**src/rtl/uart_rx_fsm.sv**
```systemverilog
// ---------------------------------------------------------------------------
// uart_rx_fsm
//   Control FSM of an oversampling UART receiver. Tracks the position inside
//   the frame (edge_cnt within a bit, bit_cnt within the frame), tells the
//   deserializer when to store each data bit, checks parity and stop bit,
//   and pulses data_valid when a frame completes cleanly.
//
// Ports
//   CLK          oversampling clock, rising edge
//   RST          asynchronous reset, active low
//   RX_IN        serial line (idle high), already synchronised
//   PRESCALE     oversampling ratio (8, 16 or 32)
//   PAR_EN       parity bit present after the data bits
//   PAR_TYP      0 = even parity, 1 = odd parity
//   sampled_bit  majority-voted bit from the data sampler
//   dat_samp_en  data sampler enable (high whenever a frame is in progress)
//   edge_cnt     oversample index within the current bit
//   bit_cnt      frame bit index: 0 idle, 1 start, 2..9 data, 10/11 parity/stop
//   deser_en     one-cycle strobe: store sampled_bit at index bit_cnt-2
//   par_err      parity mismatch in the current/last frame
//   stop_err     stop bit sampled low in the current/last frame
//   data_valid   one-cycle pulse at the end of an error-free frame
// ---------------------------------------------------------------------------
module uart_rx_fsm #(
    parameter int PRESCALE_W = 6
) (
    input  logic                  CLK,
    input  logic                  RST,
    input  logic                  RX_IN,
    input  logic [PRESCALE_W-1:0] PRESCALE,
    input  logic                  PAR_EN,
    input  logic                  PAR_TYP,
    input  logic                  sampled_bit,
    output logic                  dat_samp_en,
    output logic [PRESCALE_W-1:0] edge_cnt,
    output logic [3:0]            bit_cnt,
    output logic                  deser_en,
    output logic                  par_err,
    output logic                  stop_err,
    output logic                  data_valid
);

    typedef enum logic [2:0] {
        IDLE   = 3'd0,
        START  = 3'd1,
        DATA   = 3'd2,
        PARITY = 3'd3,
        STOP   = 3'd4
    } state_t;

    state_t                state_reg, state_next;
    logic [PRESCALE_W-1:0] edge_cnt_reg, edge_cnt_next;
    logic [3:0]            bit_cnt_reg, bit_cnt_next;
    logic                  par_acc_reg, par_acc_next;
    logic                  par_err_reg, par_err_next;
    logic                  stop_err_reg, stop_err_next;
    logic                  par_en_reg, par_en_next;
    logic                  par_typ_reg, par_typ_next;
    logic                  enter_start;
    logic                  check_pt;
    logic                  bit_end;

    // The sampler needs a couple of cycles after mid-bit to finish its vote,
    // so the decision point sits two samples past the bit centre.
    assign check_pt = (edge_cnt_reg == (PRESCALE >> 1) + PRESCALE_W'(2));
    assign bit_end  = (edge_cnt_reg == PRESCALE - PRESCALE_W'(1));

    // State and datapath registers
    always_ff @(posedge CLK or negedge RST) begin
        if (!RST) begin
            state_reg    <= IDLE;
            edge_cnt_reg <= '0;
            bit_cnt_reg  <= '0;
            par_acc_reg  <= 1'b0;
            par_err_reg  <= 1'b0;
            stop_err_reg <= 1'b0;
            par_en_reg   <= 1'b0;
            par_typ_reg  <= 1'b0;
        end else begin
            state_reg    <= state_next;
            edge_cnt_reg <= edge_cnt_next;
            bit_cnt_reg  <= bit_cnt_next;
            par_acc_reg  <= par_acc_next;
            par_err_reg  <= par_err_next;
            stop_err_reg <= stop_err_next;
            par_en_reg   <= par_en_next;
            par_typ_reg  <= par_typ_next;
        end
    end

    // Next-state and next-datapath logic
    always_comb begin
        state_next    = state_reg;
        edge_cnt_next = bit_end ? '0 : edge_cnt_reg + PRESCALE_W'(1);
        bit_cnt_next  = bit_end ? bit_cnt_reg + 4'd1 : bit_cnt_reg;
        par_acc_next  = par_acc_reg;
        par_err_next  = par_err_reg;
        stop_err_next = stop_err_reg;
        par_en_next   = par_en_reg;
        par_typ_next  = par_typ_reg;
        enter_start   = 1'b0;

        case (state_reg)
            IDLE: begin
                edge_cnt_next = '0;
                bit_cnt_next  = 4'd0;
                if (!RX_IN) begin
                    state_next  = START;
                    enter_start = 1'b1;
                end
            end
            START: begin
                // A start bit that reads high at mid-bit was a line glitch
                if (check_pt && sampled_bit) begin
                    state_next    = IDLE;
                    edge_cnt_next = '0;
                    bit_cnt_next  = 4'd0;
                end else if (bit_end) begin
                    state_next = DATA;
                end
            end
            DATA: begin
                if (check_pt) begin
                    par_acc_next = par_acc_reg ^ sampled_bit;
                end
                if (bit_end && (bit_cnt_reg == 4'd9)) begin
                    state_next = par_en_reg ? PARITY : STOP;
                end
            end
            PARITY: begin
                if (check_pt) begin
                    par_err_next = (sampled_bit != (par_acc_reg ^ par_typ_reg));
                end
                if (bit_end) begin
                    state_next = STOP;
                end
            end
            STOP: begin
                if (check_pt) begin
                    stop_err_next = !sampled_bit;
                end
                if (bit_end) begin
                    // A low line here is the next start bit already under way
                    if (!RX_IN) begin
                        state_next  = START;
                        enter_start = 1'b1;
                    end else begin
                        state_next    = IDLE;
                        edge_cnt_next = '0;
                        bit_cnt_next  = 4'd0;
                    end
                end
            end
            default: begin
                state_next    = IDLE;
                edge_cnt_next = '0;
                bit_cnt_next  = 4'd0;
            end
        endcase

        // Every frame starts from a clean slate with its own framing options
        if (enter_start) begin
            edge_cnt_next = '0;
            bit_cnt_next  = 4'd1;
            par_acc_next  = 1'b0;
            par_err_next  = 1'b0;
            stop_err_next = 1'b0;
            par_en_next   = PAR_EN;
            par_typ_next  = PAR_TYP;
        end
    end

    // Output logic
    always_comb begin
        dat_samp_en = (state_reg != IDLE);
        deser_en    = (state_reg == DATA) && check_pt;
        // stop_err for this frame was captured at the check point, earlier
        // in the same stop bit, so the register is already current here.
        data_valid  = (state_reg == STOP) && bit_end && !par_err_reg && !stop_err_reg;
        edge_cnt    = edge_cnt_reg;
        bit_cnt     = bit_cnt_reg;
        par_err     = par_err_reg;
        stop_err    = stop_err_reg;
    end

endmodule

```
**config.mk**
```make
export PLATFORM = ihp-sg13g2
export DESIGN_NAME = uart_rx_fsm
export DESIGN_NICKNAME = d
export VERILOG_FILES = /design/src/rtl/uart_rx_fsm.sv
export SDC_FILE = /design/constraint.sdc
export NUM_CORES = 1
export LEC_CHECK = 0
export ABC_CLOCK_PERIOD_IN_PS = 1800
export BUFFER_PORTS_ARGS = -buffer_cell sg13g2_buf_2
export CELL_PAD_IN_SITES_DETAIL_PLACEMENT = 1
export CELL_PAD_IN_SITES_GLOBAL_PLACEMENT = 1
export CORE_MARGIN = 20
export CORE_UTILIZATION = 44
export DETAILED_ROUTE_END_ITERATION = 7
export GPL_TIMING_DRIVEN = 0
export PLACE_DENSITY = 0.83
export SLEW_MARGIN = 20
export SYNTH_ARGS = -nofsm -noshare
export SYNTH_HDL_FRONTEND = slang
export SYNTH_SLANG_ARGS = --single-unit
```
**constraint.sdc**
```tcl
create_clock -name CLK -period 1.8 [get_ports CLK]
set_input_delay 0.36 -clock CLK [delete_from_list [all_inputs] [get_ports CLK]]
set_output_delay 0.36 -clock CLK [all_outputs]
set_load 0.005 [all_outputs]
```
==> results of run 1 <==
==> repair_timing <==
| item | 4_1_cts | 5_1_grt |
|---|---|---|
| hold endpoints to repair | 0 | 0 |
| pin swaps | 2 | 0 |
| endpoints found under the setup margin | 2 | 1 |
| setup buffers | 3 | 3 |
| gates resized for setup | 1 | 2 |
==> cell families (layout without fill, tap and decap cells) <==
kind of cell | after synthesis | count (layout) | synth area share
xor gates and xnor gates | 16 | 16 | 0.09668
muxes | 4 | 4 | 0.03021
DFF | 18 | 18 | 0.3671
AOI/OAI and AO/OA | 24 | 24 | 0.1125
buffers and inverters | 15 | 60 | 0.06193
and+or+nand+nor | 82 | 82 | 0.3316
==> path summary, 6_finish.rpt <==
| kind | from | to | slack [ps] | cells after the start |
|---|---|---|---|---|
| min in group asynchronous | RST | stop_err$_DFFE_PN0P_ | 460 | 2 |
| min | par_typ_reg$_DFFE_PN0P_ | par_typ_reg$_DFFE_PN0P_ | 340 | 1 |
| max | edge_cnt[0]$_DFF_PN0_ | data_valid | 100 | 9 |
| max reg2reg | edge_cnt[4]$_DFF_PN0_ | state_reg[0]$_DFFE_PN0P_ | 270 | 8 |
| min reg2reg | par_typ_reg$_DFFE_PN0P_ | par_typ_reg$_DFFE_PN0P_ | 340 | 1 |
| max in group asynchronous | RST | state_reg[1]$_DFFE_PN0P_ | 1040 | 3 |
==> stage by stage <==
step / setup WS (ps) / area [sq um]
after floorplan: 242.9 / 2402
after global placement: -68.54 / 2629
after detailed placement: -116.1 / 2680
after CTS: 3.790 / 2789
after global routing: 1.552 / 2827
final: 96.96 / 2827
==> synthesized netlist by cell type <==
master,number,area (sq um)
a21o_1,5,63.50
a21oi_1,7,63.50
a21oi_2,1,14.52
a221oi_1,5,72.58
a22oi_1,1,10.85
and2_1,5,45.36
and3_1,2,25.40
buf_1,2,14.52
buf_4,1,14.52
buf_8,3,70.76
dfrbpq_1,18,881.8
inv_1,9,48.99
mux2_1,4,72.58
nand2_1,9,65.32
nand2_2,1,10.89
nand2b_1,4,36.29
nand2b_2,1,14.52
nand3_1,6,54.43
nand3b_1,9,114.3
nand4_1,6,65.32
nor2_1,16,116.1
nor2b_1,5,45.36
nor3_1,6,54.43
nor4_1,5,54.43
nor4_2,1,21.77
o21ai_1,5,45.36
or2_1,2,18.14
or3_1,2,25.40
or4_1,2,29.03
xnor2_1,12,174.2
xor2_1,4,58.06
==> worst register-to-register path, stage delays in order (launching register included) <==
cell	delay (ps)
dfrbpq_1	240
inv_1	130
xnor2_1	120
a221oi_1	240
nand2b_2	190
buf_1	130
nand3_1	100
buf_4	120
mux2_1	130
==> report_power, final <==
part / internal, W / total [W] / switching (W)
clock network: 0.000105 / 0.000205 / 0.0000997
logic: 0.000243 / 0.000520 / 0.000277
registers: 0.000659 / 0.000701 / 0.0000416
==> layer usage <==
metal | vias to the layer above | track usage
Metal5 | - | 0
Metal4 | 0 | 0
Metal3 | 23 | 0.08010
Metal2 | 584 | 0.1650
Metal1 | 663 | -
==> cell usage in the layout, fill, tap and decap left out, types with 5 or more instances in the layout <==
cell	instances
o21ai_1	5
a21oi_1	7
a221oi_1	5
nand2_1	9
xnor2_1	12
and2_1	5
nor2b_1	5
nand3_1	6
a21o_1	5
dfrbpq_1	18
inv_1	11
nor3_1	6
buf_1	13
buf_2	26
buf_4	7
nand4_1	6
nor2_1	16
nand3b_1	9
==> cell type report <==
cell class              count  area share
clock inverters             2    0.003851
inverters                   9     0.01733
multi-input cells         126      0.4891
repair buffers             38      0.1168
plain buffers               6     0.03530
clock buffers               5     0.02567
flip-flops and latches     18      0.3119
==> flow_metrics.env, run 1 <==
export IMPL_dpl_hpwl_mm=4.000
export IMPL_dieWidth_microns=113.9
export IMPL_globalRouteOverflowTotal=0
export IMPL_regArea_sq_um=881.8
export IMPL_max_freq_mhz=587.2
export IMPL_placementRows=18
export IMPL_num_io_pins=27
export IMPL_power_density_cell_area_nw_per_um2=504.5
export IMPL_h_tree_depth=2
export IMPL_max_cap_violations=0
export IMPL_multi_input_area_sq_um=1383
export IMPL_via_count=1270
export IMPL_critical_path_startpoint_type="flop"
export IMPL_drt_antenna_violating_nets=0
export IMPL_place_detailed_instances=191
export IMPL_power_static_leakage_nw=126.9
export IMPL_setup_repair_after_global_routing_missed_its_margin="false"
export IMPL_final_setup_viol_count=0
export IMPL_core_sq_um=4997
export IMPL_crit_path_max_fanout=8
export IMPL_die_area_sq_um=12970
export IMPL_critical_path_buf_inv_count=4
export IMPL_first_pass_grt_wire_length_mm=8.272
export IMPL_number_of_max_fanout_violations_in_the_final_report=0
export IMPL_path_cells="buf_8 > buf_4 > nand2_2 > or3_1 > a221oi_1 > buf_2 > nand2b_2 > nor4_2 > buf_2"
export IMPL_slew_headroom=0.8617
export IMPL_proportion_of_layout_cells_with_a_drive_suffix_above_1=0.2010
export IMPL_cts_sink_count=18
export IMPL_worstSetupPathType="reg2out"
export IMPL_cts_hold_buffers=0
export IMPL_synth_nets=171
export IMPL_utilization=0.5657
export IMPL_ctsRootBufferMaster="buf_4"
export IMPL_routed_via_density=6.225
export IMPL_well_tap_count=0
export IMPL_finish_cell_count_without_fillers=204
export IMPL_numPortBuffers=25
export IMPL_top_layer_in_use="Metal4"
export IMPL_cts_tree="done"
export IMPL_post_synth_instance_area_sq_um=2402
export IMPL_via_count_of_the_first_global_routing_pass=1300
export IMPL_detail_route_wirelength_metal2_mm=3.027
export IMPL_max_stage_delay_ps=200
export IMPL_critPathRequiredTime_ps=1440
export IMPL_cts_buffers=5
export IMPL_crit_family="buffers and inverters"
export IMPL_drt_pre_antenna_iters=4
export IMPL_synthesis_yosys_warnings=1
export IMPL_hold_crit_class="reg2reg"
export IMPL_critical_path_slowest_cell="dfrbpq_1"
export IMPL_avg_cell_area_syn_sq_um=15.11
export IMPL_run_status="finished clean"
export IMPL_worstSkewPairLatency_ps=190
export IMPL_routability_congestion_estimate=0.4838
export IMPL_fin_total_pwr_w=0.001426
export IMPL_report_final_hold_viol_count=0
export IMPL_final_min_clock_period_ps=1703
export IMPL_netlist_instances=159
export IMPL_worst_ir_drop_vdd_v=0.004644
export IMPL_timing_worst_slew_pin_value_ps=346.7
export IMPL_arrival_ps=1340
export IMPL_filler_cell_count=363
export IMPL_track_usage=0.05858
export IMPL_grt_antenna_before_repair=0
export IMPL_area_added_between_synthesis_and_finish_pct=17.67
export IMPL_final_net_count=216
export IMPL_number_of_drc_violations_after_detailed_routing_iteration_0=77
export IMPL_min_period_over_period=0.9461
export IMPL_critical_path_top_cell_by_count="buf_2"
export IMPL_clk_pin_slew_worst_paths_ps=40
export IMPL_wl_per_cell_microns=25.00
export IMPL_report_final_slew_viol_count=0
export IMPL_post_route_drc_count=0
export IMPL_antenna_diode_count=0
export IMPL_floorplan_initialDensity=0.4808
export IMPL_yosys_cell_types_count=31
export IMPL_yosysSeqAreaShare=0.3671
export IMPL_die_height_microns=113.9
export IMPL_largest_net_degree_at_the_start_of_global_routing=9
export IMPL_totalNegativeSetupSlack_ps=0
export IMPL_metal4RoutedLength_microns=121
export IMPL_synth_seq_cells=18
export IMPL_final_skew_ps=5.276
export IMPL_hold_ws_ps=335.7
export IMPL_detail_route_wirelength_mm=5.101
export IMPL_sum_of_metal3_wire_segment_lengths_after_detailed_routing_mm=1.951
export IMPL_largest_reg_flops=6
export IMPL_ctsLongestPathBuffers=2
export IMPL_crit_path_end_kind="output pin"
Note: power is estimated with default switching activity, not from simulation.
==> run 2: changes to the inputs <==
- PLACE_DENSITY: 0.83 -> default
- PLACE_DENSITY_LB_ADDON: default -> 0.1
- REMOVE_ABC_BUFFERS: default -> 1
- SLEW_MARGIN: 20 -> 0
==> run 2 against run 1 <==
Compared with the run above:
- critical path depth is 2 lower
- via count is 0.55% lower
- routed wire length is 2.3% higher
- count of clock-buffer cells in the layout stayed put
- global-route usage is 0.24 points higher
- fmax is 1.1% lower
- critical path type is now in2out
- hold slack worse by 8.9 ps
- clock power hardly changed
==> flow_metrics.env, run 2 (synthesis results as in run 1) <==
export IMPL_run_status="finished clean"
export IMPL_crit_path_end_kind="output pin"
export IMPL_drt_antenna_violating_nets=0
export IMPL_path_cells="buf_2 > or4_1 > nor4_2 > a221oi_1 > nand2b_2 > nor4_1 > buf_2"
export IMPL_number_of_max_fanout_violations_in_the_final_report=0
export IMPL_regArea_sq_um=881.8
export IMPL_final_setup_viol_count=0
export IMPL_num_io_pins=27
export IMPL_largest_reg_flops=6
export IMPL_slew_headroom=0.8400
export IMPL_proportion_of_layout_cells_with_a_drive_suffix_above_1=0.2071
export IMPL_ctsRootBufferMaster="buf_4"
export IMPL_critical_path_buf_inv_count=2
export IMPL_power_static_leakage_nw=131.4
export IMPL_critical_path_startpoint_type="input port"
export IMPL_min_period_over_period=0.9571
export IMPL_power_density_cell_area_nw_per_um2=498.7
export IMPL_setup_repair_after_global_routing_missed_its_margin="false"
export IMPL_dpl_hpwl_mm=4.001
export IMPL_globalRouteOverflowTotal=0
export IMPL_drt_pre_antenna_iters=4
export IMPL_critical_path_top_cell_by_count="buf_2"
export IMPL_h_tree_depth=2
export IMPL_layout_commonest_cell="buf_2"
export IMPL_wl_per_cell_microns=26.36
export IMPL_well_tap_count=0
export IMPL_utilization=0.5476
export IMPL_die_area_sq_um=12970
export IMPL_final_skew_ps=6.030
export IMPL_via_count=1263
export IMPL_layout_cells_most_common_list="buf_2, dfrbpq_1, nor2_1"
export IMPL_floorplan_initialDensity=0.4808
export IMPL_cts_hold_buffers=0
export IMPL_ctsLongestPathBuffers=2
export IMPL_crit_family="simple AND/OR/NAND/NOR gates"
export IMPL_critical_path_slowest_cell="or4_1"
export IMPL_cts_sink_count=18
export IMPL_area_added_between_synthesis_and_finish_pct=13.90
export IMPL_final_min_clock_period_ps=1723
export IMPL_pre_cts_ws_ps=-185.2
export IMPL_routed_via_density=6.379
export IMPL_crit_path_max_fanout=8
export IMPL_numPortBuffers=26
export IMPL_multi_input_area_sq_um=1393
export IMPL_final_net_count=210
export IMPL_filler_cell_count=357
export IMPL_hold_crit_class="reg2reg"
export IMPL_critPathRequiredTime_ps=1440
export IMPL_cts_buffers=5
export IMPL_grt_antenna_before_repair=0
export IMPL_worstSkewPairLatency_ps=190
export IMPL_placementRows=18
export IMPL_layout_setup_ws_ps=77.19
export IMPL_worst_ir_drop_vdd_v=0.004116
export IMPL_max_stage_delay_ps=230
export IMPL_number_of_drc_violations_after_detailed_routing_iteration_0=85
export IMPL_antenna_diode_count=0
export IMPL_clk_pin_slew_worst_paths_ps=40
export IMPL_routability_congestion_estimate=0.5071
export IMPL_first_pass_grt_wire_length_mm=8.647
export IMPL_track_usage=0.06094
export IMPL_post_route_drc_count=0
export IMPL_timing_worst_slew_pin_value_ps=401.2
export IMPL_die_height_microns=113.9
export IMPL_detail_route_wirelength_mm=5.219
export IMPL_cts_tree="done"
export IMPL_largest_net_degree_at_the_start_of_global_routing=9
export IMPL_max_freq_mhz=580.4
export IMPL_worstSetupPathType="in2out"
export IMPL_max_cap_violations=0
export IMPL_core_sq_um=4997
export IMPL_report_final_hold_viol_count=0
export IMPL_report_final_slew_viol_count=0
export IMPL_arrival_ps=1360
export IMPL_dieWidth_microns=113.9
export IMPL_via_count_of_the_first_global_routing_pass=1392
-- run 2: worst register-to-register path: cells and delay by family (launching register included) --
kind / cells / stage delay, ps
AOI/OAI and AO/OA: 1 / 210
xor gates and xnor gates: 1 / 150
DFF: 1 / 250
muxes: 1 / 210
and+or+nand+nor: 3 / 610
-- run 2: routing by layer --
| metal | global-route usage | routed length, microns | up-vias |
|---|---|---|---|
| Metal5 | 0 | 0 | - |
| Metal4 | 0 | 76 | 0 |
| Metal3 | 0.09977 | 2408 | 15 |
| Metal2 | 0.1500 | 2735 | 594 |
| Metal1 | - | - | 654 |
-- run 2: worst paths after layout --
kind,start,to,slack (ps),depth (start not counted)
worst max-delay path,PRESCALE[2],data_valid,80,7
worst min-delay path,par_typ_reg$_DFFE_PN0P_,par_typ_reg$_DFFE_PN0P_,330,1
min in group asynchronous,RST,edge_cnt[5]$_DFF_PN0_,380,1
worst min register to register,par_typ_reg$_DFFE_PN0P_,par_typ_reg$_DFFE_PN0P_,330,1
worst max register to register,edge_cnt[5]$_DFF_PN0_,state_reg[0]$_DFFE_PN0P_,250,6
max in group asynchronous,RST,edge_cnt[1]$_DFF_PN0_,840,3
-- run 2: area by class of cell --
type | instances | area share
Clock buffer | 5 | 0.02653
Clock inverter | 2 | 0.003979
Inverter | 9 | 0.01790
Multi-Input combinational cell | 126 | 0.5093
Sequential cell | 18 | 0.3223
Timing Repair Buffer | 38 | 0.1200
-- run 2: per-stage QoR --
| step | hold WS [ps] | total power, W | TNS [ps] | std cells | area, sq um |
|---|---|---|---|---|---|
| floorplan | 296.8 | 0.0009902 | 0 | 153 | 2302 |
| global placement | 311.3 | 0.001123 | -671.2 | 179 | 2538 |
| detailed placement | 314.7 | 0.001155 | -1010 | 186 | 2589 |
| CTS | 332.2 | 0.001367 | 0 | 198 | 2711 |
| global route | 342.8 | 0.001457 | 0 | 198 | 2736 |
| finish | 326.8 | 0.001365 | 0 | 198 | 2736 |
-- run 2: power by group --
part	total [W]	internal (W)	switching, W
clock	0.000202	0.000105	0.0000966
sequential	0.000705	0.000659	0.0000457
combinational	0.000457	0.000194	0.000264
-- run 2: timing repair --
action,4_1_cts,5_1_grt
setup buffers,5,0
endpoints found under the setup margin,2,4
gates resized for setup,0,5
pin swaps,1,1
gates cloned,0,0
==> run 3: changes to the inputs <==
- CELL_PAD_IN_SITES_DETAIL_PLACEMENT: 1 -> default
- CELL_PAD_IN_SITES_GLOBAL_PLACEMENT: 1 -> default
- CORE_MARGIN: 20 -> default
- CORE_UTILIZATION: 44 -> 50
==> run 3 against run 2 <==
Compared with the run above:
- the run now ends with negative setup slack unresolved
- global-route usage down 0.16 points
- first-iteration DRC count shrank 19%
- power is 5.2% lower
- critical path depth up 1
- hold slack gained 7.0 ps
- sequential power decreased by 0.7%
- clock power is 25% lower
- register-to-register slack better by 30 ps
- largest cell class unchanged
- highest routed layer is now Metal5
==> flow_metrics.env, run 3 (synthesis results as in run 1) <==
export IMPL_worstRegToRegCells=7
export IMPL_setup_repair_after_global_routing_missed_its_margin="true"
export IMPL_well_tap_count=0
export IMPL_final_setup_viol_count=1
export IMPL_hp_start="par_typ_reg$_DFFE_PN0P_"
export IMPL_hold_path_endpoint="par_typ_reg$_DFFE_PN0P_"
export IMPL_report_final_hold_viol_count=0
export IMPL_cts_sink_count=18
export IMPL_largest_net_degree_at_the_start_of_global_routing=9
export IMPL_arrival_ps=1450
export IMPL_timing_worst_slew_pin_value_ps=324.5
export IMPL_final_skew_ps=6.683
export IMPL_critical_path_startpoint_type="input port"
export IMPL_slew_headroom=0.8706
export IMPL_drt_pre_antenna_iters=4
export IMPL_hold_crit_class="reg2reg"
export IMPL_routed_via_density=6.312
export IMPL_core_sq_um=4411
export IMPL_wl_per_cell_microns=22.89
export IMPL_layout_cells_most_common_list="buf_2, dfrbpq_1, nor2_1"
export IMPL_crit_reg2reg_launch="edge_cnt[5]$_DFF_PN0_"
export IMPL_multi_input_area_sq_um=1393
export IMPL_numPortBuffers=26
export IMPL_detail_route_wirelength_mm=4.555
export IMPL_max_freq_mhz=551.3
export IMPL_report_final_slew_viol_count=0
export IMPL_worstSkewPairLatency_ps=200
export IMPL_die_height_microns=104.3
export IMPL_ctsLongestPathBuffers=2
export IMPL_hold_ws_ps=333.8
export IMPL_via_count_of_the_first_global_routing_pass=1214
export IMPL_first_pass_grt_wire_length_mm=7.120
export IMPL_number_of_drc_violations_after_detailed_routing_iteration_0=69
export IMPL_final_min_clock_period_ps=1814
export IMPL_timing_reg2reg_setup_slack_ps=280
export IMPL_totalNegativeSetupSlack_ps=-13.92
export IMPL_cts_hold_buffers=0
export IMPL_area_added_between_synthesis_and_finish_pct=13.07
export IMPL_cts_buffers=5
export IMPL_regArea_sq_um=881.8
export IMPL_proportion_of_layout_cells_with_a_drive_suffix_above_1=0.2010
export IMPL_worstSetupPathType="in2out"
export IMPL_critPathRequiredTime_ps=1440
export IMPL_cts_tree="done"
export IMPL_dieWidth_microns=104.3
export IMPL_power_static_leakage_nw=115.2
export IMPL_utilization=0.6158
export IMPL_layout_commonest_cell="buf_2"
export IMPL_globalRouteOverflowTotal=0
export IMPL_min_period_over_period=1.008
export IMPL_r2r_end="state_reg[0]$_DFFE_PN0P_"
export IMPL_fin_total_pwr_w=0.001293
export IMPL_filler_cell_count=248
export IMPL_post_route_drc_count=0
export IMPL_max_cap_violations=0
export IMPL_number_of_max_fanout_violations_in_the_final_report=0
export IMPL_track_usage=0.05933
export IMPL_power_density_cell_area_nw_per_um2=476.1
export IMPL_h_tree_depth=2
export IMPL_grt_antenna_before_repair=0
export IMPL_layout_setup_ws_ps=-13.92
export IMPL_die_area_sq_um=10880
export IMPL_floorplan_initialDensity=0.5446
export IMPL_dpl_hpwl_mm=3.533
export IMPL_antenna_diode_count=0
export IMPL_via_count=1256
export IMPL_largest_reg_flops=6
export IMPL_worst_ir_drop_vdd_v=0.004175
export IMPL_drt_antenna_violating_nets=0
export IMPL_final_net_count=211
export IMPL_ctsRootBufferMaster="buf_2"
export IMPL_violations="negative setup slack"
export IMPL_crit_path_end_kind="output pin"
export IMPL_placementRows=17
export IMPL_run_status="finished, violations left"
export IMPL_holdPathStages=1
export IMPL_crit_path_max_fanout=8
export IMPL_routability_congestion_estimate=0.4893
export IMPL_num_io_pins=27
export IMPL_clk_pin_slew_worst_paths_ps=50
## run 3: worst max-delay path by stage
stage | from | end | slack (ps) | depth (start not counted)
global placement | PRESCALE[2] | data_valid | -140 | 7
global route | edge_cnt[0]$_DFF_PN0_ | deser_en | -80 | 6
CTS | PRESCALE[2] | data_valid | 2 | 7
finish | PRESCALE[2] | data_valid | -10 | 8
floorplan | PRESCALE[3] | data_valid | 310 | 5
detailed placement | PRESCALE[2] | data_valid | -150 | 7
## run 3: per-layer routing
metal | up-vias | track usage | wire length, microns
Metal1 | 654 | - | -
Metal2 | 564 | 0.1488 | 2297
Metal3 | 34 | 0.09517 | 2086
Metal4 | 4 | 0 | 151
Metal5 | - | 0 | 19
## run 3: layout make-up
cell class,count,share of cell area
clock buffer,5,0.01670
clock inverter,2,0.004008
inverter,9,0.01804
multi-input combinational,126,0.5130
sequential,18,0.3246
timing repair buffer,39,0.1236
## run 3: worst max-delay path, cell delays in order
cell and delay, ps:
buf_2 110, or4_1 210, nor4_1 160, a221oi_1 70
buf_2 110, nand2b_2 180, nor4_2 140, buf_2 110
## run 3: metrics by stage
step	std cells	worst slack, ps	area (sq um)
global placement	179	-140.3	2538
finish	199	-13.92	2716
floorplan	153	311.1	2302
global route	199	-76.76	2716
CTS	196	2.236	2680
detailed placement	186	-152.8	2589
## run 3: power breakdown
part | internal (W) | total, W | switching [W]
registers | 0.000657 | 0.000700 | 0.0000437
logic | 0.000191 | 0.000442 | 0.000251
clock network | 0.0000585 | 0.000151 | 0.0000923
total | 0.000906 | 0.00129 | 0.000387
## run 3: repair_timing
action | 4_1_cts | 5_1_grt
cloned | 0 | 0
setup endpoints to repair | 2 | 4
gates resized for setup | 1 | 2
setup buffers | 3 | 3
pin swaps | 2 | 1
endpoints found under the hold margin | 0 | 0
